This run uses the IHP SG13G2 PDK with a modified .lib file. The gates' delay, capacitance and power values were changed, so the results differ from those of the original IHP SG13G2. The other PDK files (.lef, .gds, wire RC) are unchanged.

File: src/rtl/branch_resolver_pkg.sv
// Shared widths, prediction-queue entry layout and compare helpers for the branch resolver.
package branch_resolver_pkg;

  localparam int unsigned INST_ADDR_BUS = 32;

  // Entry layout: {pred, predAddr, predPC}
  localparam int unsigned ENTRY_W  = 65;
  localparam int unsigned PRED_BIT = 64;
  localparam int unsigned ADDR_MSB = 63;
  localparam int unsigned ADDR_LSB = 32;
  localparam int unsigned PC_MSB   = 31;
  localparam int unsigned PC_LSB   = 0;

  typedef logic [INST_ADDR_BUS-1:0] inst_addr_t;

  function automatic logic is_mispredict(input logic       pred,
                                         input inst_addr_t pred_addr,
                                         input logic       taken,
                                         input inst_addr_t target);
    return (taken != pred) || (taken && (target != pred_addr));
  endfunction

  function automatic inst_addr_t correct_pc(input logic       taken,
                                            input inst_addr_t target,
                                            input inst_addr_t pc);
    return taken ? target : pc + inst_addr_t'(4);
  endfunction

endpackage

File: src/rtl/branch_resolver_if.sv
// Predictor/fetch and branch-execute signals seen by the branch resolver.
interface branch_resolver_if;
  import branch_resolver_pkg::*;

  logic       rdy;
  logic       predOutEn;
  logic       pred;
  inst_addr_t predAddr;
  inst_addr_t predPC;
  logic       qFull;
  logic       exEn;
  logic       exTaken;
  inst_addr_t exTarget;
  logic       BranchEn;
  logic       BranchMisTaken;
  inst_addr_t misTakenAddr;
  logic       clearEn;
  inst_addr_t clearAddr;
  logic [31:0] misCount;

  modport master (
    output rdy, predOutEn, pred, predAddr, predPC, exEn, exTaken, exTarget,
    input  qFull, BranchEn, BranchMisTaken, misTakenAddr, clearEn, clearAddr, misCount
  );

  modport slave (
    input  rdy, predOutEn, pred, predAddr, predPC, exEn, exTaken, exTarget,
    output qFull, BranchEn, BranchMisTaken, misTakenAddr, clearEn, clearAddr, misCount
  );

endinterface

File: src/rtl/branch_resolver_pred_queue.sv
// In-order FIFO of in-flight predictions with a single-cycle flush.
module branch_resolver_pred_queue #(
  parameter int unsigned Depth = 4,
  parameter int unsigned Width = 65,
  parameter int unsigned IdxW  = 2
) (
  input  logic             clk,
  input  logic             rst,
  input  logic             en,
  input  logic             push,
  input  logic             pop,
  input  logic             flush,
  input  logic [Width-1:0] wdata,
  output logic [Width-1:0] rdata,
  output logic             full,
  output logic             empty
);

  localparam logic [IdxW:0] DepthC = (IdxW + 1)'(Depth);

  logic [Width-1:0] mem_q [Depth];
  logic [IdxW-1:0]  head_q, tail_q;
  logic [IdxW:0]    count_q;
  logic             push_ok, pop_ok;

  assign full    = (count_q == DepthC);
  assign empty   = (count_q == '0);
  assign push_ok = push && !full;
  assign pop_ok  = pop && !empty;
  assign rdata   = mem_q[head_q];

  always_ff @(posedge clk) begin
    if (rst) begin
      head_q  <= '0;
      tail_q  <= '0;
      count_q <= '0;
    end else if (en) begin
      if (flush) begin
        head_q  <= '0;
        tail_q  <= '0;
        count_q <= '0;
      end else begin
        if (push_ok) tail_q <= tail_q + 1'b1;
        if (pop_ok)  head_q <= head_q + 1'b1;
        unique case ({push_ok, pop_ok})
          2'b10:   count_q <= count_q + 1'b1;
          2'b01:   count_q <= count_q - 1'b1;
          default: count_q <= count_q;
        endcase
      end
    end
  end

  // Storage needs no reset: only entries between head and tail are ever read.
  always_ff @(posedge clk) begin
    if (!rst && en && push_ok && !flush) begin
      mem_q[tail_q] <= wdata;
    end
  end

endmodule

File: src/rtl/branch_resolver.sv
// Matches queued predictions against resolved branches; drives predictor update and redirect.
module branch_resolver
  import branch_resolver_pkg::*;
#(
  parameter int unsigned QDEPTH = 4,
  parameter int unsigned QIDX   = 2
) (
  input logic               clk,
  input logic               rst,
  branch_resolver_if.slave  bus
);

  logic [ENTRY_W-1:0] head_entry;
  logic               q_full, q_empty;
  logic               resolve, mispred;
  inst_addr_t         head_pc, head_addr, fix_pc;

  logic        branch_en_q, mis_taken_q, clear_en_q;
  inst_addr_t  mis_addr_q, clear_addr_q;
  logic [31:0] mis_count_q;

  assign head_pc   = head_entry[PC_MSB:PC_LSB];
  assign head_addr = head_entry[ADDR_MSB:ADDR_LSB];
  assign resolve   = bus.rdy && bus.exEn && !q_empty;
  assign mispred   = is_mispredict(head_entry[PRED_BIT], head_addr, bus.exTaken, bus.exTarget);
  assign fix_pc    = correct_pc(bus.exTaken, bus.exTarget, head_pc);

  // A mispredict flush also discards any same-cycle push: it is wrong-path.
  branch_resolver_pred_queue #(
    .Depth (QDEPTH),
    .Width (ENTRY_W),
    .IdxW  (QIDX)
  ) u_pred_queue (
    .clk   (clk),
    .rst   (rst),
    .en    (bus.rdy),
    .push  (bus.predOutEn),
    .pop   (resolve),
    .flush (resolve && mispred),
    .wdata ({bus.pred, bus.predAddr, bus.predPC}),
    .rdata (head_entry),
    .full  (q_full),
    .empty (q_empty)
  );

  always_ff @(posedge clk) begin
    if (rst) begin
      branch_en_q  <= 1'b0;
      mis_taken_q  <= 1'b0;
      clear_en_q   <= 1'b0;
      mis_addr_q   <= '0;
      clear_addr_q <= '0;
      mis_count_q  <= '0;
    end else if (bus.rdy) begin
      branch_en_q <= resolve;
      clear_en_q  <= resolve && mispred;
      if (resolve) begin
        mis_taken_q  <= mispred;
        mis_addr_q   <= head_pc;
        clear_addr_q <= fix_pc;
        if (mispred && (mis_count_q != '1)) mis_count_q <= mis_count_q + 32'd1;
      end
    end
  end

  assign bus.qFull          = q_full;
  assign bus.BranchEn       = branch_en_q;
  assign bus.BranchMisTaken = mis_taken_q;
  assign bus.misTakenAddr   = mis_addr_q;
  assign bus.clearEn        = clear_en_q;
  assign bus.clearAddr      = clear_addr_q;
  assign bus.misCount       = mis_count_q;

endmodule

File: src/flat_wrapper.sv
// flat-port wrapper written by rule: the top's interface ports become plain ports
module branch_resolver_flat import branch_resolver_pkg::*;
#(
  parameter int unsigned QDEPTH = 4,
  parameter int unsigned QIDX   = 2
)
  (clk, rst, bus_rdy, bus_predOutEn, bus_pred, bus_predAddr, bus_predPC, bus_exEn, bus_exTaken, bus_exTarget, bus_qFull, bus_BranchEn, bus_BranchMisTaken, bus_misTakenAddr, bus_clearEn, bus_clearAddr, bus_misCount);
  branch_resolver_if bus_i ();
  input logic clk;
  input logic rst;
  input wire logic [$bits(bus_i.rdy)-1:0] bus_rdy;
  input wire logic [$bits(bus_i.predOutEn)-1:0] bus_predOutEn;
  input wire logic [$bits(bus_i.pred)-1:0] bus_pred;
  input wire logic [$bits(bus_i.predAddr)-1:0] bus_predAddr;
  input wire logic [$bits(bus_i.predPC)-1:0] bus_predPC;
  input wire logic [$bits(bus_i.exEn)-1:0] bus_exEn;
  input wire logic [$bits(bus_i.exTaken)-1:0] bus_exTaken;
  input wire logic [$bits(bus_i.exTarget)-1:0] bus_exTarget;
  output wire logic [$bits(bus_i.qFull)-1:0] bus_qFull;
  output wire logic [$bits(bus_i.BranchEn)-1:0] bus_BranchEn;
  output wire logic [$bits(bus_i.BranchMisTaken)-1:0] bus_BranchMisTaken;
  output wire logic [$bits(bus_i.misTakenAddr)-1:0] bus_misTakenAddr;
  output wire logic [$bits(bus_i.clearEn)-1:0] bus_clearEn;
  output wire logic [$bits(bus_i.clearAddr)-1:0] bus_clearAddr;
  output wire logic [$bits(bus_i.misCount)-1:0] bus_misCount;
  assign bus_i.rdy = bus_rdy;
  assign bus_i.predOutEn = bus_predOutEn;
  assign bus_i.pred = bus_pred;
  assign bus_i.predAddr = bus_predAddr;
  assign bus_i.predPC = bus_predPC;
  assign bus_i.exEn = bus_exEn;
  assign bus_i.exTaken = bus_exTaken;
  assign bus_i.exTarget = bus_exTarget;
  assign bus_qFull = bus_i.qFull;
  assign bus_BranchEn = bus_i.BranchEn;
  assign bus_BranchMisTaken = bus_i.BranchMisTaken;
  assign bus_misTakenAddr = bus_i.misTakenAddr;
  assign bus_clearEn = bus_i.clearEn;
  assign bus_clearAddr = bus_i.clearAddr;
  assign bus_misCount = bus_i.misCount;
  branch_resolver #(.QDEPTH(QDEPTH), .QIDX(QIDX)) u_core (.clk(clk), .rst(rst), .bus(bus_i));
endmodule
File: config.mk
export PLATFORM = ihp-sg13g2
export DESIGN_NAME = branch_resolver_flat
export DESIGN_NICKNAME = d
export VERILOG_FILES = /design/src/rtl/branch_resolver_pkg.sv /design/src/rtl/branch_resolver_if.sv /design/src/rtl/branch_resolver_pred_queue.sv /design/src/rtl/branch_resolver.sv /design/src/flat_wrapper.sv
export SDC_FILE = /design/constraint.sdc
export NUM_CORES = 1
export LEC_CHECK = 0
export BUFFER_PORTS_ARGS = -buffer_cell sg13g2_buf_2
export CAP_MARGIN = 5
export CORE_ASPECT_RATIO = 2
export CORE_UTILIZATION = 30
export CTS_BUF_LIST = sg13g2_buf_8 sg13g2_buf_16
export CTS_CLUSTER_SIZE = 5
export DETAILED_ROUTE_END_ITERATION = 6
export LIB_FILES = /design/modified/sg13g2_stdcell_typ_1p20V_25C.lib
export SLEW_MARGIN = 40
export SYNTH_ARGS = -nofsm -noshare
export SYNTH_HDL_FRONTEND = slang
export SYNTH_HIERARCHICAL = 1
export SYNTH_SLANG_ARGS = --single-unit
File: constraint.sdc
create_clock -name clk -period 4.7 [get_ports clk]
set_input_delay 0.47 -clock clk [delete_from_list [all_inputs] [get_ports clk]]
set_output_delay 0.47 -clock clk [all_outputs]
set_load 0.02 [all_outputs]
File: ihp-sg13g2_excerpts/config.mk
# Excerpt of ihp-sg13g2/config.mk
# A value set with ?= is a default, which the design's own settings replace.
export DONT_USE_CELLS += \
sg13g2_lgcp_1 \
sg13g2_sighold \
sg13g2_slgcp_1 \
sg13g2_dfrbp_2
export MIN_ROUTING_LAYER    ?= Metal2
export MAX_ROUTING_LAYER    ?= Metal5
File: ihp-sg13g2_excerpts/tech.lef
# Excerpt of ihp-sg13g2/lef/sg13g2_tech.lef
LAYER Metal2
  TYPE ROUTING ;
  DIRECTION VERTICAL ;
  PITCH 0.48 ;
  WIDTH 0.20 ;
END Metal2
LAYER Metal3
  TYPE ROUTING ;
  DIRECTION HORIZONTAL ;
  PITCH 0.42 ;
  WIDTH 0.20 ;
END Metal3
LAYER Metal4
  TYPE ROUTING ;
  DIRECTION VERTICAL ;
  PITCH 0.48 ;
  WIDTH 0.20 ;
END Metal4
LAYER Metal5
  TYPE ROUTING ;
  DIRECTION HORIZONTAL ;
  PITCH 0.42 ;
  WIDTH 0.20 ;
END Metal5
# Excerpt of ihp-sg13g2/lef/sg13g2_stdcell.lef
SITE CoreSite
  CLASS CORE ;
  SIZE 0.48 BY 3.78 ;
END CoreSite
File: ihp-sg13g2_excerpts/setRC.tcl
# Excerpt of ihp-sg13g2/setRC.tcl
# kohm/um and pF/um, for estimates until the routed wires are extracted.
set_layer_rc -layer Metal2 -resistance 2.53519E-03 -capacitance 1.69121E-04
set_layer_rc -layer Metal3 -resistance 1.54329E-03 -capacitance 1.82832E-04
set_layer_rc -layer Metal4 -resistance 6.31424E-04 -capacitance 1.66454E-04
set_layer_rc -layer Metal5 -resistance 6.84051E-04 -capacitance 8.57431E-05
set_wire_rc -signal -resistance 2.07259E-03 -capacitance 1.73072E-04
set_wire_rc -clock -resistance 2.48603E-03 -capacitance 1.44812E-04
File: ihp-sg13g2_excerpts/modified/cells.lib
/* modified .lib (not the original values) */
/* Excerpt of the modified library that the flow read. It holds, for a selection of cell families,
   the type with the most total area after synthesis of the first run. Some cells of the worst setup
   path after synthesis of the first run are included. Some of that path's arcs have their delay
   table, with only the index points near the path's slews and loads. Where several tables fit an
   arc's edges, the slowest sets its delay; tables that set no delay on this path are left out.
   Further tables are examples, with their first few index points only. Other cells, attributes and
   tables are omitted. */
/* /design/modified/sg13g2_stdcell_typ_1p20V_25C.lib (modified) */
library (sg13g2_stdcell_typ_1p20V_25C) {
  delay_model : table_lookup;
  capacitive_load_unit (1,pf);
  leakage_power_unit : "1pW";
  time_unit : "1ns";
  voltage_unit : "1V";
  nom_voltage : 1.2;
  power_lut_template (POWER_7x7ds1) {
    variable_1 : input_transition_time;
    variable_2 : total_output_net_capacitance;
  }
  lu_table_template (TIMING_DELAY_7x7ds1) {
    variable_1 : input_net_transition;
    variable_2 : total_output_net_capacitance;
  }
  power_lut_template (passive_POWER_7x1ds1) {
    variable_1 : input_transition_time;
  }
  cell (sg13g2_a21oi_1) {
    area : 9.072;
    cell_leakage_power : 64.1071;
    pin (Y) {
      direction : "output";
      function : "!((A1*A2)+B1)";
      max_capacitance : 0.3;
      timing () {
        related_pin : "A1";
        timing_sense : negative_unate;
        timing_type : combinational;
        cell_rise (TIMING_DELAY_7x7ds1) {
          index_1 ("0.0186, 0.0966");
          index_2 ("0.001, 0.0234, 0.039");
          values ( \
            "0.0628597, 0.239462, 0.360106", \
            "0.0973481, 0.282957, 0.404169" \
          );
        }
      }
    }
    pin (A1) {
      direction : "input";
      capacitance : 0.0036167;
    }
    pin (A2) {
      direction : "input";
      capacitance : 0.00365939;
    }
    pin (B1) {
      direction : "input";
      capacitance : 0.00345395;
    }
  }
  cell (sg13g2_and4_1) {
    area : 14.5152;
    cell_leakage_power : 126.084;
    pin (X) {
      direction : "output";
      function : "(A*B*C*D)";
      max_capacitance : 0.3;
      timing () {
        related_pin : "A";
        timing_sense : positive_unate;
        timing_type : combinational;
        cell_rise (TIMING_DELAY_7x7ds1) {
          index_1 ("0.0186, 0.0966, 0.174");
          index_2 ("0.001, 0.0234");
          values ( \
            "0.141091, 0.243846", \
            "0.178386, 0.281992", \
            "0.208847, 0.31359" \
          );
        }
      }
    }
    pin (A) {
      direction : "input";
      capacitance : 0.00286742;
    }
    pin (B) {
      direction : "input";
      capacitance : 0.00301991;
    }
    pin (C) {
      direction : "input";
      capacitance : 0.00301434;
    }
    pin (D) {
      direction : "input";
      capacitance : 0.00302397;
    }
  }
  cell (sg13g2_buf_16) {
    area : 45.36;
    cell_leakage_power : 928.211;
    pin (X) {
      direction : "output";
      function : "A";
      max_capacitance : 4.8;
      timing () {
        related_pin : "A";
        timing_sense : positive_unate;
        timing_type : combinational;
        cell_fall (TIMING_DELAY_7x7ds1) {
          index_1 ("0.0186, 0.0966, 0.174");
          index_2 ("0.001, 0.3744, 0.624");
          values ( \
            "0.0719601, 0.147698, 0.188456", \
            "0.114179, 0.191392, 0.232049", \
            "0.14221, 0.221752, 0.262545" \
          );
        }
      }
      internal_power () {
        related_pin : "A";
        rise_power (POWER_7x7ds1) {
          index_1 ("0.0186, 0.0966");
          index_2 ("0.001, 0.3744, 0.624");
          values ( \
            "0.0417511, 0.046462, 0.046776", \
            "0.0410945, 0.0443644, 0.0454495" \
          );
        }
      }
    }
    pin (A) {
      direction : "input";
      capacitance : 0.0221649;
    }
  }
  cell (sg13g2_dfrbpq_1) {
    area : 48.9888;
    cell_leakage_power : 449.254;
    pin (Q) {
      direction : "output";
      function : "IQ";
      max_capacitance : 0.3;
      timing () {
        related_pin : "CLK";
        timing_sense : non_unate;
        timing_type : rising_edge;
        cell_rise (TIMING_DELAY_7x7ds1) {
          index_1 ("0.0186, 0.0966");
          index_2 ("0.001, 0.0234");
          values ( \
            "0.162564, 0.230418", \
            "0.201638, 0.27009" \
          );
        }
      }
    }
    pin (CLK) {
      direction : "input";
      capacitance : 0.00398834;
      internal_power () {
        rise_power (passive_POWER_7x1ds1) {
          index_1 ("0.0186, 0.0966, 0.174");
          values ( \
            "0.0109363, 0.0105539, 0.01058" \
          );
        }
      }
    }
    pin (D) {
      direction : "input";
      capacitance : 0.00204425;
    }
    pin (RESET_B) {
      direction : "input";
      capacitance : 0.00732479;
    }
    ff (IQ,IQN) {
      clear : "RESET_B'";
      clocked_on : "CLK";
      next_state : "D";
    }
  }
  cell (sg13g2_inv_1) {
    area : 5.4432;
    cell_leakage_power : 73.7137;
    pin (Y) {
      direction : "output";
      function : "!(A)";
      max_capacitance : 0.3;
      timing () {
        related_pin : "A";
        timing_sense : negative_unate;
        timing_type : combinational;
        cell_fall (TIMING_DELAY_7x7ds1) {
          index_1 ("0.0186, 0.0966, 0.174");
          index_2 ("0.0234, 0.039");
          values ( \
            "0.118323, 0.174837", \
            "0.193274, 0.25499", \
            "0.249108, 0.321722" \
          );
        }
      }
    }
    pin (A) {
      direction : "input";
      capacitance : 0.00346961;
    }
  }
  cell (sg13g2_mux2_1) {
    area : 18.144;
    cell_leakage_power : 238.949;
    pin (X) {
      direction : "output";
      function : "(!S*A0)+(S*A1)";
      max_capacitance : 0.3;
      timing () {
        related_pin : "S";
        timing_sense : negative_unate;
        timing_type : combinational;
        when : "(A0 * !A1)";
        cell_rise (TIMING_DELAY_7x7ds1) {
          index_1 ("0.0186, 0.0966");
          index_2 ("0.001, 0.0234, 0.039");
          values ( \
            "0.160631, 0.256878, 0.317597", \
            "0.20692, 0.303311, 0.364049" \
          );
        }
      }
      internal_power () {
        related_pin : "S";
        rise_power (POWER_7x7ds1) {
          index_1 ("0.0186, 0.0966");
          index_2 ("0.001, 0.0234, 0.039");
          values ( \
            "0.00553683, 0.005769, 0.00578577", \
            "0.00548111, 0.00570151, 0.00573713" \
          );
        }
      }
    }
    pin (A0) {
      direction : "input";
      capacitance : 0.00308641;
    }
    pin (A1) {
      direction : "input";
      capacitance : 0.00320192;
    }
    pin (S) {
      direction : "input";
      capacitance : 0.00560584;
    }
  }
  cell (sg13g2_nand2_1) {
    area : 7.2576;
    cell_leakage_power : 84.4954;
    pin (Y) {
      direction : "output";
      function : "!(A*B)";
      max_capacitance : 0.3;
    }
    pin (A) {
      direction : "input";
      capacitance : 0.00398258;
    }
    pin (B) {
      direction : "input";
      capacitance : 0.00410981;
    }
  }
  cell (sg13g2_nand3b_1) {
    area : 12.7008;
    pin (Y) {
      direction : "output";
      function : "!(!A_N*B*C)";
      max_capacitance : 0.3;
      timing () {
        related_pin : "C";
        timing_sense : negative_unate;
        timing_type : combinational;
        cell_fall (TIMING_DELAY_7x7ds1) {
          index_1 ("0.174, 0.3294");
          index_2 ("0.001, 0.0234");
          values ( \
            "0.110084, 0.27327", \
            "0.135272, 0.321705" \
          );
        }
      }
    }
    pin (A_N) {
      direction : "input";
      capacitance : 0.00306713;
    }
    pin (B) {
      direction : "input";
      capacitance : 0.00410286;
    }
    pin (C) {
      direction : "input";
      capacitance : 0.00412598;
    }
  }
  cell (sg13g2_nor2_1) {
    area : 7.2576;
    cell_leakage_power : 70.485;
    pin (Y) {
      direction : "output";
      function : "!(A+B)";
      max_capacitance : 0.3;
    }
    pin (A) {
      direction : "input";
      capacitance : 0.00331434;
    }
    pin (B) {
      direction : "input";
      capacitance : 0.00318178;
    }
  }
  cell (sg13g2_nor4_2) {
    area : 21.7728;
    pin (Y) {
      direction : "output";
      function : "!(A+B+C+D)";
      max_capacitance : 0.6;
      timing () {
        related_pin : "A";
        timing_sense : negative_unate;
        timing_type : combinational;
        cell_rise (TIMING_DELAY_7x7ds1) {
          index_1 ("0.0966, 0.174, 0.3294");
          index_2 ("0.001, 0.0468, 0.078");
          values ( \
            "0.181758, 0.54812, 0.794225", \
            "0.203908, 0.5741, 0.820485", \
            "0.233996, 0.619745, 0.866937" \
          );
        }
      }
    }
    pin (A) {
      direction : "input";
      capacitance : 0.00627718;
    }
    pin (B) {
      direction : "input";
      capacitance : 0.0062317;
    }
    pin (C) {
      direction : "input";
      capacitance : 0.00618255;
    }
    pin (D) {
      direction : "input";
      capacitance : 0.00603203;
    }
  }
  cell (sg13g2_o21ai_1) {
    area : 9.072;
    cell_leakage_power : 79.7832;
    pin (Y) {
      direction : "output";
      function : "!((A1+A2)*B1)";
      max_capacitance : 0.3;
      timing () {
        related_pin : "A1";
        timing_sense : negative_unate;
        timing_type : combinational;
        cell_rise (TIMING_DELAY_7x7ds1) {
          index_1 ("0.0186, 0.0966");
          index_2 ("0.001, 0.0234, 0.039");
          values ( \
            "0.100931, 0.337677, 0.499786", \
            "0.143976, 0.386608, 0.549145" \
          );
        }
      }
    }
    pin (A1) {
      direction : "input";
      capacitance : 0.00343898;
    }
    pin (A2) {
      direction : "input";
      capacitance : 0.00340741;
    }
    pin (B1) {
      direction : "input";
      capacitance : 0.00327382;
    }
  }
  cell (sg13g2_or3_1) {
    area : 12.7008;
    cell_leakage_power : 82.9076;
    pin (X) {
      direction : "output";
      function : "(A+B+C)";
      max_capacitance : 0.3;
      timing () {
        related_pin : "A";
        timing_sense : positive_unate;
        timing_type : combinational;
        cell_rise (TIMING_DELAY_7x7ds1) {
          index_1 ("0.0186, 0.0966, 0.174");
          index_2 ("0.001, 0.0234");
          values ( \
            "0.105872, 0.216803", \
            "0.172925, 0.284502", \
            "0.218512, 0.33188" \
          );
        }
      }
    }
    pin (A) {
      direction : "input";
      capacitance : 0.00350221;
    }
    pin (B) {
      direction : "input";
      capacitance : 0.0034123;
    }
    pin (C) {
      direction : "input";
      capacitance : 0.00324416;
    }
  }
  cell (sg13g2_tiehi) {
    area : 7.2576;
    cell_leakage_power : 36.001;
    pin (L_HI) {
      direction : "output";
      function : "1";
    }
  }
  cell (sg13g2_xor2_1) {
    area : 14.5152;
    cell_leakage_power : 129.372;
    pin (X) {
      direction : "output";
      function : "(A^B)";
      max_capacitance : 0.3;
      timing () {
        related_pin : "B";
        timing_sense : positive_unate;
        timing_type : combinational;
        when : "!A";
        cell_fall (TIMING_DELAY_7x7ds1) {
          index_1 ("0.0186, 0.0966");
          index_2 ("0.001, 0.0234, 0.039");
          values ( \
            "0.0987767, 0.173089, 0.216022", \
            "0.136857, 0.212931, 0.256232" \
          );
        }
      }
    }
    pin (A) {
      direction : "input";
      capacitance : 0.00603253;
    }
    pin (B) {
      direction : "input";
      capacitance : 0.00539239;
    }
  }
}
# results with the modified .lib
* Word-level counts from Yosys, hierarchy flattened
Memories as Yosys holds them, arrays and structs flattened. A register that Yosys moved wholly into a read port is not among the register bits. Cells that the tools add are included.
Operators by class: add/sub/neg operators 6, reduce and logical (&&, ||, !) cells 24, muxes and demuxes 11, eq/ne operators 6
Operator list (number):
- $add A32 B1 Y32 const B | 1
- $add A32 B3 Y32 const B | 1
- $mux W32 | 1
- $ne A32 B32 Y1 | 1
- $ne A32 B32 Y1 const B | 1
- $mux W2 | 6
- $logic_and A1 B1 Y1 | 10
- $reduce_and A2 Y1 | 4
- $pmux W3 S2 | 1
- $add A2 B1 Y2 const B | 2
- $logic_not A1 Y1 | 4
- $reduce_bool A2 Y1 | 2
- $add A3 B1 Y3 const B | 1
- $eq A3 B3 Y1 const B | 1
- $logic_not A3 Y1 | 1
- $mux W3 | 1
- $reduce_and A3 Y1 | 1
- $reduce_bool A3 Y1 | 1
- $sub A3 B1 Y3 const B | 1
- $eq A2 B1 Y1 const B | 1
- $eq A2 B2 Y1 const B | 1
- $mux W1 | 2
- $logic_or A1 B1 Y1 | 1
- $ne A1 B1 Y1 | 1
Storage, ports and cells: output and inout bits 100, logic and storage cells 57, memories kept 1, bits in writable memories 260, bits in registers 106, input port bits 103
Memories:
- u_core.u_pred_queue.mem_q | depth 4, bits a word 65, read ports 1, clocked after memory_dff 1, write ports 1, RTL line branch_resolver_pred_queue.sv:21 | logic [Width-1:0] mem_q [Depth];

* Longest topological paths before layout
Gate-level depths: netlist of the first run.
depth in word-level cells 8, gate-level depth with buffers 17

* Hierarchy
Netlist of the first run, hierarchy kept.
Modules (own cells, without submodules):
- branch_resolver_pred_queue | area an instance 22340.7 µm², cells an instance 708, instances 1
- branch_resolver | area an instance 10777.5 µm², cells an instance 705, instances 1

* Worst setup path before layout of the first run
No wires, ideal clock.
path type register to register, from reg (tool-made name), to mem u_core.u_pred_queue.mem_q[0][0], required time 4.573 ns, period minus slack after synthesis 3.777 ns, library setup time 0.127 ns, cell stages (with the launch flop) 18, setup slack 0.923 ns, arrival 3.649 ns, cells stage by stage dfrbpq_1 > buf_1 > buf_1 > buf_2 > mux4_1 > xor2_1 > nor4_1 > nand4_1 > nor3_2 > buf_1 > nand2b_1 > inv_1 > nor4_2 > nand3b_1 > buf_4 > buf_16 > buf_16 > mux2_1
RTL lines (RTL line):
- end, declared | branch_resolver_pred_queue.sv:21

* Use of the excerpt's cells after synthesis of the first run
Cells by type:
- dfrbpq_1 | number 368, area of all instances 18027.9 µm²
- mux2_1 | number 275, area of all instances 4989.6 µm²
- buf_16 | number 24, area of all instances 1088.6 µm²
- nand2_1 | number 128, area of all instances 929.0 µm²
- a21oi_1 | number 88, area of all instances 798.3 µm²
- xor2_1 | number 40, area of all instances 580.6 µm²
- o21ai_1 | number 52, area of all instances 471.7 µm²
- nor2_1 | number 45, area of all instances 326.6 µm²
- or3_1 | number 17, area of all instances 215.9 µm²
- and4_1 | number 10, area of all instances 145.2 µm²
- inv_1 | number 24, area of all instances 130.6 µm²
- nor4_2 | number 4, area of all instances 87.1 µm²
- nand3b_1 | number 3, area of all instances 38.1 µm²
- tiehi | number 2, area of all instances 14.5 µm²
- types not in the excerpt (24) | number 333, area of all instances 5274.4 µm²
- total | number 1413, area of all instances 33118.2 µm²

* Slew, load and delay along the worst setup path after synthesis of the first run
No wires, ideal clock.
Start of the path: path type register to register, clock arrival at the launching flip-flop 0.0000 ns
Arcs:
- dfrbpq_1 | arc CLK -> Q, transitions rise -> rise, input transition 0.0000 ns, fanout 1, output load 0.0030 pF, cell delay 0.1592 ns, output arrival 0.1592 ns
- buf_1 | arc A -> X, transitions rise -> rise, input transition 0.0258 ns, fanout 2, output load 0.0060 pF, cell delay 0.0767 ns, output arrival 0.2360 ns
- buf_1 | arc A -> X, transitions rise -> rise, input transition 0.0396 ns, fanout 10, output load 0.0719 pF, cell delay 0.2960 ns, output arrival 0.5319 ns
- buf_2 | arc A -> X, transitions rise -> rise, input transition 0.3412 ns, fanout 10, output load 0.1091 pF, cell delay 0.3627 ns, output arrival 0.8946 ns
- mux4_1 | arc S0 -> X, transitions rise -> fall, input transition 0.2639 ns, fanout 1, output load 0.0053 pF, cell delay 0.4124 ns, output arrival 1.3070 ns
- xor2_1 | arc B -> X, transitions fall -> fall, input transition 0.0689 ns, fanout 1, output load 0.0033 pF, cell delay 0.1311 ns, output arrival 1.4380 ns
- nor4_1 | arc A -> Y, transitions fall -> rise, input transition 0.0601 ns, fanout 1, output load 0.0043 pF, cell delay 0.2245 ns, output arrival 1.6625 ns
- nand4_1 | arc D -> Y, transitions rise -> fall, input transition 0.1834 ns, fanout 1, output load 0.0064 pF, cell delay 0.1868 ns, output arrival 1.8493 ns
- nor3_2 | arc A -> Y, transitions fall -> rise, input transition 0.1386 ns, fanout 4, output load 0.0124 pF, cell delay 0.2067 ns, output arrival 2.0560 ns
- buf_1 | arc A -> X, transitions rise -> rise, input transition 0.1636 ns, fanout 10, output load 0.0337 pF, cell delay 0.2240 ns, output arrival 2.2800 ns
- nand2b_1 | arc A_N -> Y, transitions rise -> rise, input transition 0.1661 ns, fanout 4, output load 0.0142 pF, cell delay 0.1552 ns, output arrival 2.4352 ns
- inv_1 | arc A -> Y, transitions rise -> fall, input transition 0.1005 ns, fanout 7, output load 0.0271 pF, cell delay 0.2108 ns, output arrival 2.6460 ns
- nor4_2 | arc A -> Y, transitions fall -> rise, input transition 0.1636 ns, fanout 4, output load 0.0171 pF, cell delay 0.3312 ns, output arrival 2.9773 ns
- nand3b_1 | arc C -> Y, transitions rise -> fall, input transition 0.2775 ns, fanout 1, output load 0.0046 pF, cell delay 0.1556 ns, output arrival 3.1329 ns
- buf_4 | arc A -> X, transitions fall -> fall, input transition 0.0940 ns, fanout 2, output load 0.0264 pF, cell delay 0.1328 ns, output arrival 3.2657 ns
- buf_16 | arc A -> X, transitions fall -> fall, input transition 0.0422 ns, fanout 10, output load 0.1367 pF, cell delay 0.1124 ns, output arrival 3.3782 ns
- buf_16 | arc A -> X, transitions fall -> fall, input transition 0.0476 ns, fanout 10, output load 0.0555 pF, cell delay 0.0988 ns, output arrival 3.4770 ns
- mux2_1 | arc S -> X, transitions fall -> rise, input transition 0.0310 ns, fanout 1, output load 0.0020 pF, cell delay 0.1724 ns, output arrival 3.6494 ns
End of the path: arrival 3.6494 ns, required time 4.5728 ns, setup slack 0.9234 ns

# results with the modified .lib
==> results of run 1 <==
worst register-to-register path: stages, from the launching register on:
cell and delay [ns]:
dfrbpq_1 0.41, buf_8 0.23, buf_2 0.28, mux4_1 0.47
xor2_1 0.16, nor4_1 0.29, nand4_1 0.21, nor3_2 0.24
nand2b_1 0.21, inv_1 0.18, nor4_2 0.38, nand3b_1 0.31
buf_1 0.31, buf_1 0.25, mux2_1 0.24
metal layers:
| layer | up-vias | wire length (µm) | global-route usage [%] |
|---|---|---|---|
| Metal1 | 6497 | - | - |
| Metal2 | 6059 | 43800 | 19.2 |
| Metal3 | 246 | 31900 | 10.7 |
| Metal4 | 0 | 1440 | 0.232 |
| Metal5 | - | 0 | 0 |
sequential cells by signal, summed over array words and instances, names as in the netlist, named ones only:
register,count
u_core/bus.misTakenAddr,32
u_core/u_pred_queue/head_q,2
u_core/u_pred_queue/count_q,3
u_core/bus.BranchMisTaken,1
u_core/u_pred_queue/mem_q,260
u_core/bus.BranchEn,1
u_core/bus.misCount,32
u_core/bus.clearEn,1
u_core/bus.clearAddr,32
u_core/u_pred_queue/tail_q,2
cells by family after synthesis:
logic type	after synthesis
AO/OA/AOI/OAI	150
XOR/XNOR	61
buffers and inverters	128
flip-flops	368
multiplexers	340
other	2
AND/OR/NAND/NOR	364
final timing paths:
kind	start	to	slack, ns	cells after the start
setup reg to reg	flop	u_core/u_pred_queue/mem_q[0][27]	0.39	14
hold / removal	bus_predPC[8]	u_core/u_pred_queue/mem_q[0][8]	0.34	2
setup / recovery	flop	u_core/u_pred_queue/mem_q[0][27]	0.39	14
hold reg to reg	u_core/bus.clearAddr[30]	u_core/bus.clearAddr[30]	0.35	2
layout by cell type, fill, tap and decap left out, drive strengths merged, types with 9 or more instances in the layout:
master | Yosys | layout
nand2 | 128 | 128
nor2b | 19 | 19
inv | 25 | 26
mux2 | 275 | 275
and3 | 11 | 11
nor4 | 18 | 18
nand4 | 25 | 25
xnor2 | 21 | 21
nand2b | 9 | 9
tiehi | 2 | 368
or3 | 17 | 17
dfrbpq | 368 | 368
xor2 | 40 | 40
and4 | 11 | 11
o21ai | 52 | 52
nor2 | 46 | 46
nor3 | 21 | 21
and2 | 10 | 10
mux4 | 65 | 65
nand3 | 36 | 36
buf | 103 | 438
a21oi | 88 | 88
cell type report:
cell class | count | area (µm²) | share of cell area, %
Sequential cell | 368 | 18000 | 43.7
Multi-Input combinational cell | 915 | 13100 | 31.7
Clock buffer | 97 | 4400 | 10.7
Timing Repair Buffer | 341 | 2910 | 7.06
Tie cell | 368 | 2670 | 6.47
Inverter | 25 | 138 | 0.334
Clock inverter | 1 | 7.26 | 0.0176
Antenna cell | 1 | 5.44 | 0.0132
metrics by stage:
stage | power, µW | util (%) | cells | cell area, µm² | hold WS, ns
after detailed placement | 5630 | 33.8 | 2017 | 36800 | 0.339
after floorplan | 5350 | - | 1779 | 35800 | 0.356
after global placement | 5600 | 33.8 | 2017 | 36800 | 0.340
after CTS | 8810 | 37.9 | 2115 | 41200 | 0.240
final | 8790 | 37.9 | 2116 | 41300 | 0.338
after global routing | 9030 | 37.9 | 2116 | 41300 | 0.234
power breakdown:
| group | internal, µW | switching, µW | total, µW |
|---|---|---|---|
| registers | 4740 | 163 | 4900 |
| logic | 261 | 436 | 697 |
| clock network | 1700 | 1490 | 3190 |
| total | 6700 | 2090 | 8790 |
==> impl_metrics.ini, run 1 <==
[outcome]
status = complete, but fails checks
failed_checks = fanout limit

[setup_path]
path_buf_inv = 5
crit_required_ns = 4.98
critical_path_arrival_ns = 4.60
cp-end-kind = flop
crit_family = simple AND/OR/NAND/NOR gates
cpMaxStageDelayCell = mux4_1
crit_chain = buf_8, buf_2, mux4_1, xor2_1, nor4_1, nand4_1, nor3_2, nand2b_1, inv_1, nor4_2, nand3b_1, buf_1, buf_1, mux2_1
start_kind = flop
cp_max_fo = 8
slowest_delay_ns = 0.47
crit_type = reg -> reg
cpMostUsedCell = buf_1

[synth]
yosysMostFrequentCell = dfrbpq_1
ys_top_cells_by_area = dfrbpq_1 (54%), mux2_1 (15%), mux4_1 (7.5%)
seq_area_frac_synth_pct = 54.4
ys_ff_latch = 368
yosys.area_share.simple_pct = 10.1
synth_compound_area_share_pct = 4.24
synthMuxAreaShare_pct = 22.5
synth_common_cells = dfrbpq_1 (368), mux2_1 (275), nand2_1 (128)
synth_top_area_share_pct = 54.4
yosys.area_share.xor_xnor_pct = 2.67
synth-main-ff-cell = dfrbpq_1
yosysUniqueCellTypes = 38
synth_comb_area_leader = multiplexers
synth_cells = 1413
yosys.area.top_type = dfrbpq_1
netlist_area_mm2 = 0.0331
yosysWarnings = 5
synth.avg_cell_area_um2 = 23.4

[sta]
fin_crit_ns = 4.31
timing.setup.tns_ns = 0
worstMarginPinSlew_ns = 0.651
post-route-period-util_pct = 91.8
skew_ns = 0.00855
drv_slew = 0
slew-limit-headroom_pct = 74.0
hold_violations = 0
drv_fanout = 1
max_freq_ghz = 0.232
worst_slack_ns = 0.386
rsz0062_at_grt = no
final-setup-viol-count = 0

[drt]
drcViolationCount = 0
routed_via_density = 6.05
routed_wl_mm = 77.2
wl_per_cell_um = 36.5
final_antenna_net_count = 0
num_vias = 12800
drt_iter0_markers = 702
drtPass1Iterations = 4

[global_route]
grt-ovfl-total = 0
antenna_found_initial = 2
grt_use_total_pct = 7.33
grt_max_degree = 17
grt_pass1_wl_mm = 111
grt_pass1_vias = 13300

[floorplanning]
io_pins = 203
initial_core_util_pct = 30.4
coreArea_mm2 = 0.109
fp-row-count = 123
die_y_um = 505
taps = 0
die_w_um = 270
die-area_mm2 = 0.136

[cells_and_area]
nets = 2213
syn_to_final_growth_pct = 24.6
drive_above_1_share_pct = 15.4
num-fill-cells = 6563

[clock_tree]
cts_tree = built
cts_setup_buffers = 0
htree_levels = 4
cts_hold_buf = 0
clk_latency_ns = 0.41
cts_sinks = 368
cts_buffer_depth = 3
clkTransAtPathRegs_ns = 0.03
cts-root-buf = buf_16
cts-buffers-inserted = 91
cts_resized = 0

[run]
cap_violations = 0

[placement]
place_congestion = 0.492
port_buffers = 202
dp_hpwl_mm = 62.5
pre_cts_ws_ns = 0.431

[pwr]
cellPowerDensity_mw_per_mm2 = 213
leakage_uw = 2.90
ir_drop_uv = 3110

[hold_path]
hp-class = in -> reg
Power figures use the tool's default switching activity.
==> run 2, diff against run 1 <==
- BUFFER_PORTS_ARGS: -buffer_cell sg13g2_buf_2 -> -buffer_cell sg13g2_buf_4
# results with the modified .lib
==> run 2 against run 1 <==
The flow still finishes with violations (fanout limit). Sequential cell count stayed put. Clock skew rose by 0.0073 ns. First-iteration DRC count decreased by 10%. Worst setup slack got worse by 0.075 ns. Maximum frequency fell by 1.7%. Highest routed layer unchanged.
==> impl_metrics.ini, run 2 (synthesis results as in run 1) <==
[drt]
final_antenna_net_count = 0
drtPass1Iterations = 4
num_vias = 13000
drt_iter0_markers = 630
drcViolationCount = 0
routed_wl_mm = 79.1
routed_via_density = 6.15
wl_per_cell_um = 37.5

[hold_path]
min_path_cells = 2
hp-class = in -> reg

[global_route]
grt_pass1_vias = 13400
grt.busiest_layer = Metal2
grt-ovfl-total = 0
use_metal2_pct = 19.6
use_metal3_pct = 11.2
grt_pass1_wl_mm = 113
metal4_usage_pct = 0.114
grt_use_total_pct = 7.53
grt_max_degree = 17
antenna_found_initial = 0

[sta]
drv_slew = 0
skew_ns = 0.0158
post-route-period-util_pct = 93.4
fin_crit_ns = 4.39
max_freq_ghz = 0.228
slew-limit-headroom_pct = 76.8
worstMarginPinSlew_ns = 0.583
rsz0062_at_grt = no
drv_fanout = 1
final-setup-viol-count = 0
hold_violations = 0
timing.setup.tns_ns = 0

[setup_path]
cp-end-kind = flop
crit_required_ns = 4.99
critical_path_arrival_ns = 4.68
cpMaxStageDelayCell = mux4_1
cp_max_fo = 8
path_depth = 13
path_buf_inv = 4
crit_type = reg -> reg
crit_family = simple AND/OR/NAND/NOR gates
slowest_delay_ns = 0.54
crit_chain = buf_1, mux4_1, xor2_1, nor4_1, nand4_1, nor3_2, nand2b_1, inv_1, nor4_2, nand3b_1, buf_1, buf_1, mux2_1
reg2regPathDepth = 13
cpMostUsedCell = buf_1
start_kind = flop

[clock_tree]
clk_latency_ns = 0.42
cts_hold_buf = 0
clkTransAtPathRegs_ns = 0.03
htree_levels = 4
cts_buffer_depth = 3
cts_sinks = 368
cts-root-buf = buf_16
cts_tree = built
cts-buffers-inserted = 91

[floorplanning]
coreArea_mm2 = 0.109
io_pins = 203
fp-row-count = 123
taps = 0
initial_core_util_pct = 30.4
die-area_mm2 = 0.136
die_y_um = 505
die_w_um = 270

[pwr]
switching_share_pct = 24.0
cellPowerDensity_mw_per_mm2 = 209
p_switching_uw = 2120
p_seq_share_pct = 55.5
clockPowerShare_pct = 36.4
ir_drop_uv = 4110
leakage_uw = 2.89
p_int_uw = 6710
power_frac_comb_pct = 8.1

[placement]
dp_hpwl_mm = 63.3
port_buffers = 202
dp.cells = 2009
place_congestion = 0.489

[cells_and_area]
final_cells = 2109
layout_common_cells = dfrbpq_1 (368), tiehi (368), mux2_1 (275)
largest-register = u_core/u_pred_queue/mem_q
num-fill-cells = 6436
syn_to_final_growth_pct = 27.7
largest_reg_flops = 260
drive_above_1_share_pct = 15.4
nets = 2206

[outcome]
failed_checks = fanout limit
status = complete, but fails checks

[run]
cap_violations = 0
==> run 2: cell count changes in the layout (fill, tap and decap cells not counted), sizes merged <==
cell,delta
buf,-7
==> run 2: path summary, 6_finish.rpt <==
| path | start | endpoint | slack, ns |
|---|---|---|---|
| worst min-delay path | bus_predPC[17] | u_core/u_pred_queue/mem_q[0][17] | 0.31 |
| worst max register to register | flop | u_core/u_pred_queue/mem_q[1][57] | 0.31 |
| worst min register to register | u_core/bus.clearAddr[5] | u_core/bus.clearAddr[5] | 0.36 |
| worst max-delay path | flop | u_core/u_pred_queue/mem_q[1][57] | 0.31 |
==> run 2: worst register-to-register path, delay by kind of cell, from the launching register on <==
kind,cells,stage delay [ns]
mux,2,0.83
flops,1,0.39
xor+xnor,1,0.16
simple gates,6,1.59
buf+inv,4,1.30
==> run 2: power by group through the flow <==
stage	Clock, µW	Combinational (µW)	Sequential, µW
5_1_grt	3370	776	4930
3_5_place_dp	0	697	4940
3_3_place_gp	0	686	4930
6_report	3220	712	4900
2_1_floorplan	0	478	4880
4_1_cts	3240	704	4900
==> run 2: per-layer routing <==
layer,up-vias,routed length (µm),part of all wire [%]
Metal5,-,0,0
Metal1,6494,-,-
Metal4,0,2100,2.7
Metal2,6192,43900,55
Metal3,287,33100,42
==> run 2: final cells by class <==
| cell class | count | area [µm²] | share of cell area [%] |
|---|---|---|---|
| diodes | 1 | 5.44 | 0.0129 |
| clock buffers | 97 | 4400 | 10.4 |
| clock inverters | 1 | 7.26 | 0.0172 |
| inverters | 25 | 138 | 0.326 |
| multi-input cells | 915 | 13100 | 30.9 |
| flip-flops and latches | 368 | 18000 | 42.6 |
| tie cells | 368 | 2670 | 6.31 |
| repair buffers | 334 | 3960 | 9.36 |
==> run 2: what timing repair did <==
action,CTS,global route
resized for setup,0,0
setup buffers,0,1
setup endpoints to repair,0,36
==> run 2: stage by stage <==
| stage | util (%) | total power [µW] | instance area, µm² | worst slack [ns] | hold slack, ns |
|---|---|---|---|---|---|
| after floorplan | - | 5350 | 35800 | 0.923 | 0.356 |
| after CTS | 38.8 | 8850 | 42300 | 0.187 | 0.218 |
| after global routing | 38.8 | 9080 | 42300 | 0.0164 | 0.204 |
| after detailed placement | 34.8 | 5640 | 37900 | 0.198 | 0.354 |
| final | 38.8 | 8830 | 42300 | 0.310 | 0.313 |
| after global placement | 34.8 | 5610 | 37900 | 0.222 | 0.342 |
==> run 3, diff against run 2 <==
- CORE_MARGIN: default -> 24
# results with the modified .lib
==> run 3 against run 2 <==
The flow still finishes with violations (fanout limit). Sequential share of layout area fell by 0.095 points. First-iteration DRC count rose by 21%. Worst hold slack improved by 0.0038 ns. Sequential power barely moved. Power fell by 0.19%. Routed wire length fell by 0.57%. Die area rose by 7.5%. Worst setup slack improved by 0.082 ns. Register-to-register slack improved by 0.08 ns. Clock skew fell by 0.0017 ns. Largest cell class unchanged. Highest routed layer is now Metal5.
==> impl_metrics.ini, run 3 (synthesis results as in run 1) <==
[sta]
worstMarginPinSlew_ns = 0.691
hold-worst-slack_ns = 0.316
drv_fanout = 1
timing.setup.tns_ns = 0
skew_ns = 0.0141
slew-limit-headroom_pct = 72.4
final-setup-viol-count = 0
max_freq_ghz = 0.232
rsz0062_at_grt = no
drv_slew = 0
hold_violations = 0
fin_crit_ns = 4.31
post-route-period-util_pct = 91.6

[drt]
num_vias = 12900
routed_wl_mm = 78.6
routed_via_density = 6.05
drtPass1Iterations = 5
drt_iter0_markers = 760
final_antenna_net_count = 0
wl_per_cell_um = 37.0
drcViolationCount = 0

[setup_path]
start_kind = flop
crit_required_ns = 4.98
cp-end-kind = flop
crit_type = reg -> reg
cp_max_fo = 8
critical_path_arrival_ns = 4.59

[clock_tree]
cts_hold_buf = 0
cts_resized = 0
clk_latency_ns = 0.42
cts_setup_buffers = 0
clkTransAtPathRegs_ns = 0.03
cts-buffers-inserted = 91
cts_tree = built
htree_levels = 4
cts-root-buf = buf_16
cts_sinks = 368
cts_buffer_depth = 3

[floorplanning]
coreArea_mm2 = 0.109
fp-row-count = 123
io_pins = 203
initial_core_util_pct = 30.3
die_y_um = 518
taps = 0
die-area_mm2 = 0.147
die_w_um = 283

[global_route]
grt_max_degree = 17
antenna_found_initial = 0
grt_pass1_wl_mm = 113
grt_use_total_pct = 7.01
grt-ovfl-total = 0
grt_pass1_vias = 13400

[cells_and_area]
num-fill-cells = 6518
multiInputGateArea_mm2 = 0.0131
syn_to_final_growth_pct = 28.0
nets = 2224
post-route-util_pct = 38.8
antenna_cells = 0
largest-register = u_core/u_pred_queue/mem_q
layout_common_cells = dfrbpq_1 (368), tiehi (368), mux2_1 (275)
largest_reg_flops = 260
drive_above_1_share_pct = 15.2
seq_area_mm2 = 0.0180

[hold_path]
hp-class = in -> reg

[placement]
port_buffers = 202
dp_hpwl_mm = 64.3
place_congestion = 0.557

[pwr]
cellPowerDensity_mw_per_mm2 = 208
leakage_uw = 2.89
ir_drop_uv = 5120
p_total_uw = 8820

[outcome]
failed_checks = fanout limit
status = complete, but fails checks

[run]
cap_violations = 0
[run 3: final timing paths]
path	start	endpoint	slack, ns	depth (start not counted)
max	flop	u_core/u_pred_queue/mem_q[2][19]	0.39	14
min	bus_predPC[12]	u_core/u_pred_queue/mem_q[2][12]	0.32	2
max reg2reg	flop	u_core/u_pred_queue/mem_q[2][19]	0.39	14
min reg2reg	u_core/bus.misTakenAddr[4]	u_core/bus.misTakenAddr[4]	0.35	2
[run 3: per-stage QoR]
stage          std cells  setup slack, ns  instance area [µm²]
2_1_floorplan       1779            0.923                35800
3_3_place_gp        2026            0.387                38000
3_5_place_dp        2028            0.387                38000
4_1_cts             2126            0.345                42400
5_1_grt             2126            0.125                42400
6_report            2126            0.393                42400
[run 3: where the power goes]
group          internal, µW  total, µW  switching [µW]
registers              4740       4910             173
clock network          1700       3190            1490
logic                   276        715             439
[run 3: final cells by class]
type | count | area share (%)
clock inverters | 1 | 0.0171
tie cells | 368 | 6.30
inverters | 25 | 0.325
clock buffers | 97 | 10.4
repair buffers | 352 | 9.57
flip-flops and latches | 368 | 42.5
multi-input cells | 915 | 30.9
[run 3: worst max-delay path, stage by stage, from the launching register on]
cell and delay, ns:
dfrbpq_1 0.20, buf_4 0.18, buf_2 0.28, mux4_1 0.42
xor2_1 0.14, nor4_1 0.62, nand3_1 0.24, nor3_2 0.22
nand2b_1 0.20, inv_1 0.16, nor4_2 0.41, nand3_1 0.26
buf_2 0.25, buf_1 0.31, mux2_1 0.28
[run 3: metal layers]
| layer | routed length, µm | up-vias | track usage, % | part of all wire (%) |
|---|---|---|---|---|
| Metal4 | 2140 | 4 | 0.204 | 2.7 |
| Metal1 | - | 6522 | - | - |
| Metal3 | 33300 | 303 | 10.4 | 42 |
| Metal5 | 11 | - | 0 | 0.014 |
| Metal2 | 43200 | 6030 | 18.2 | 55 |
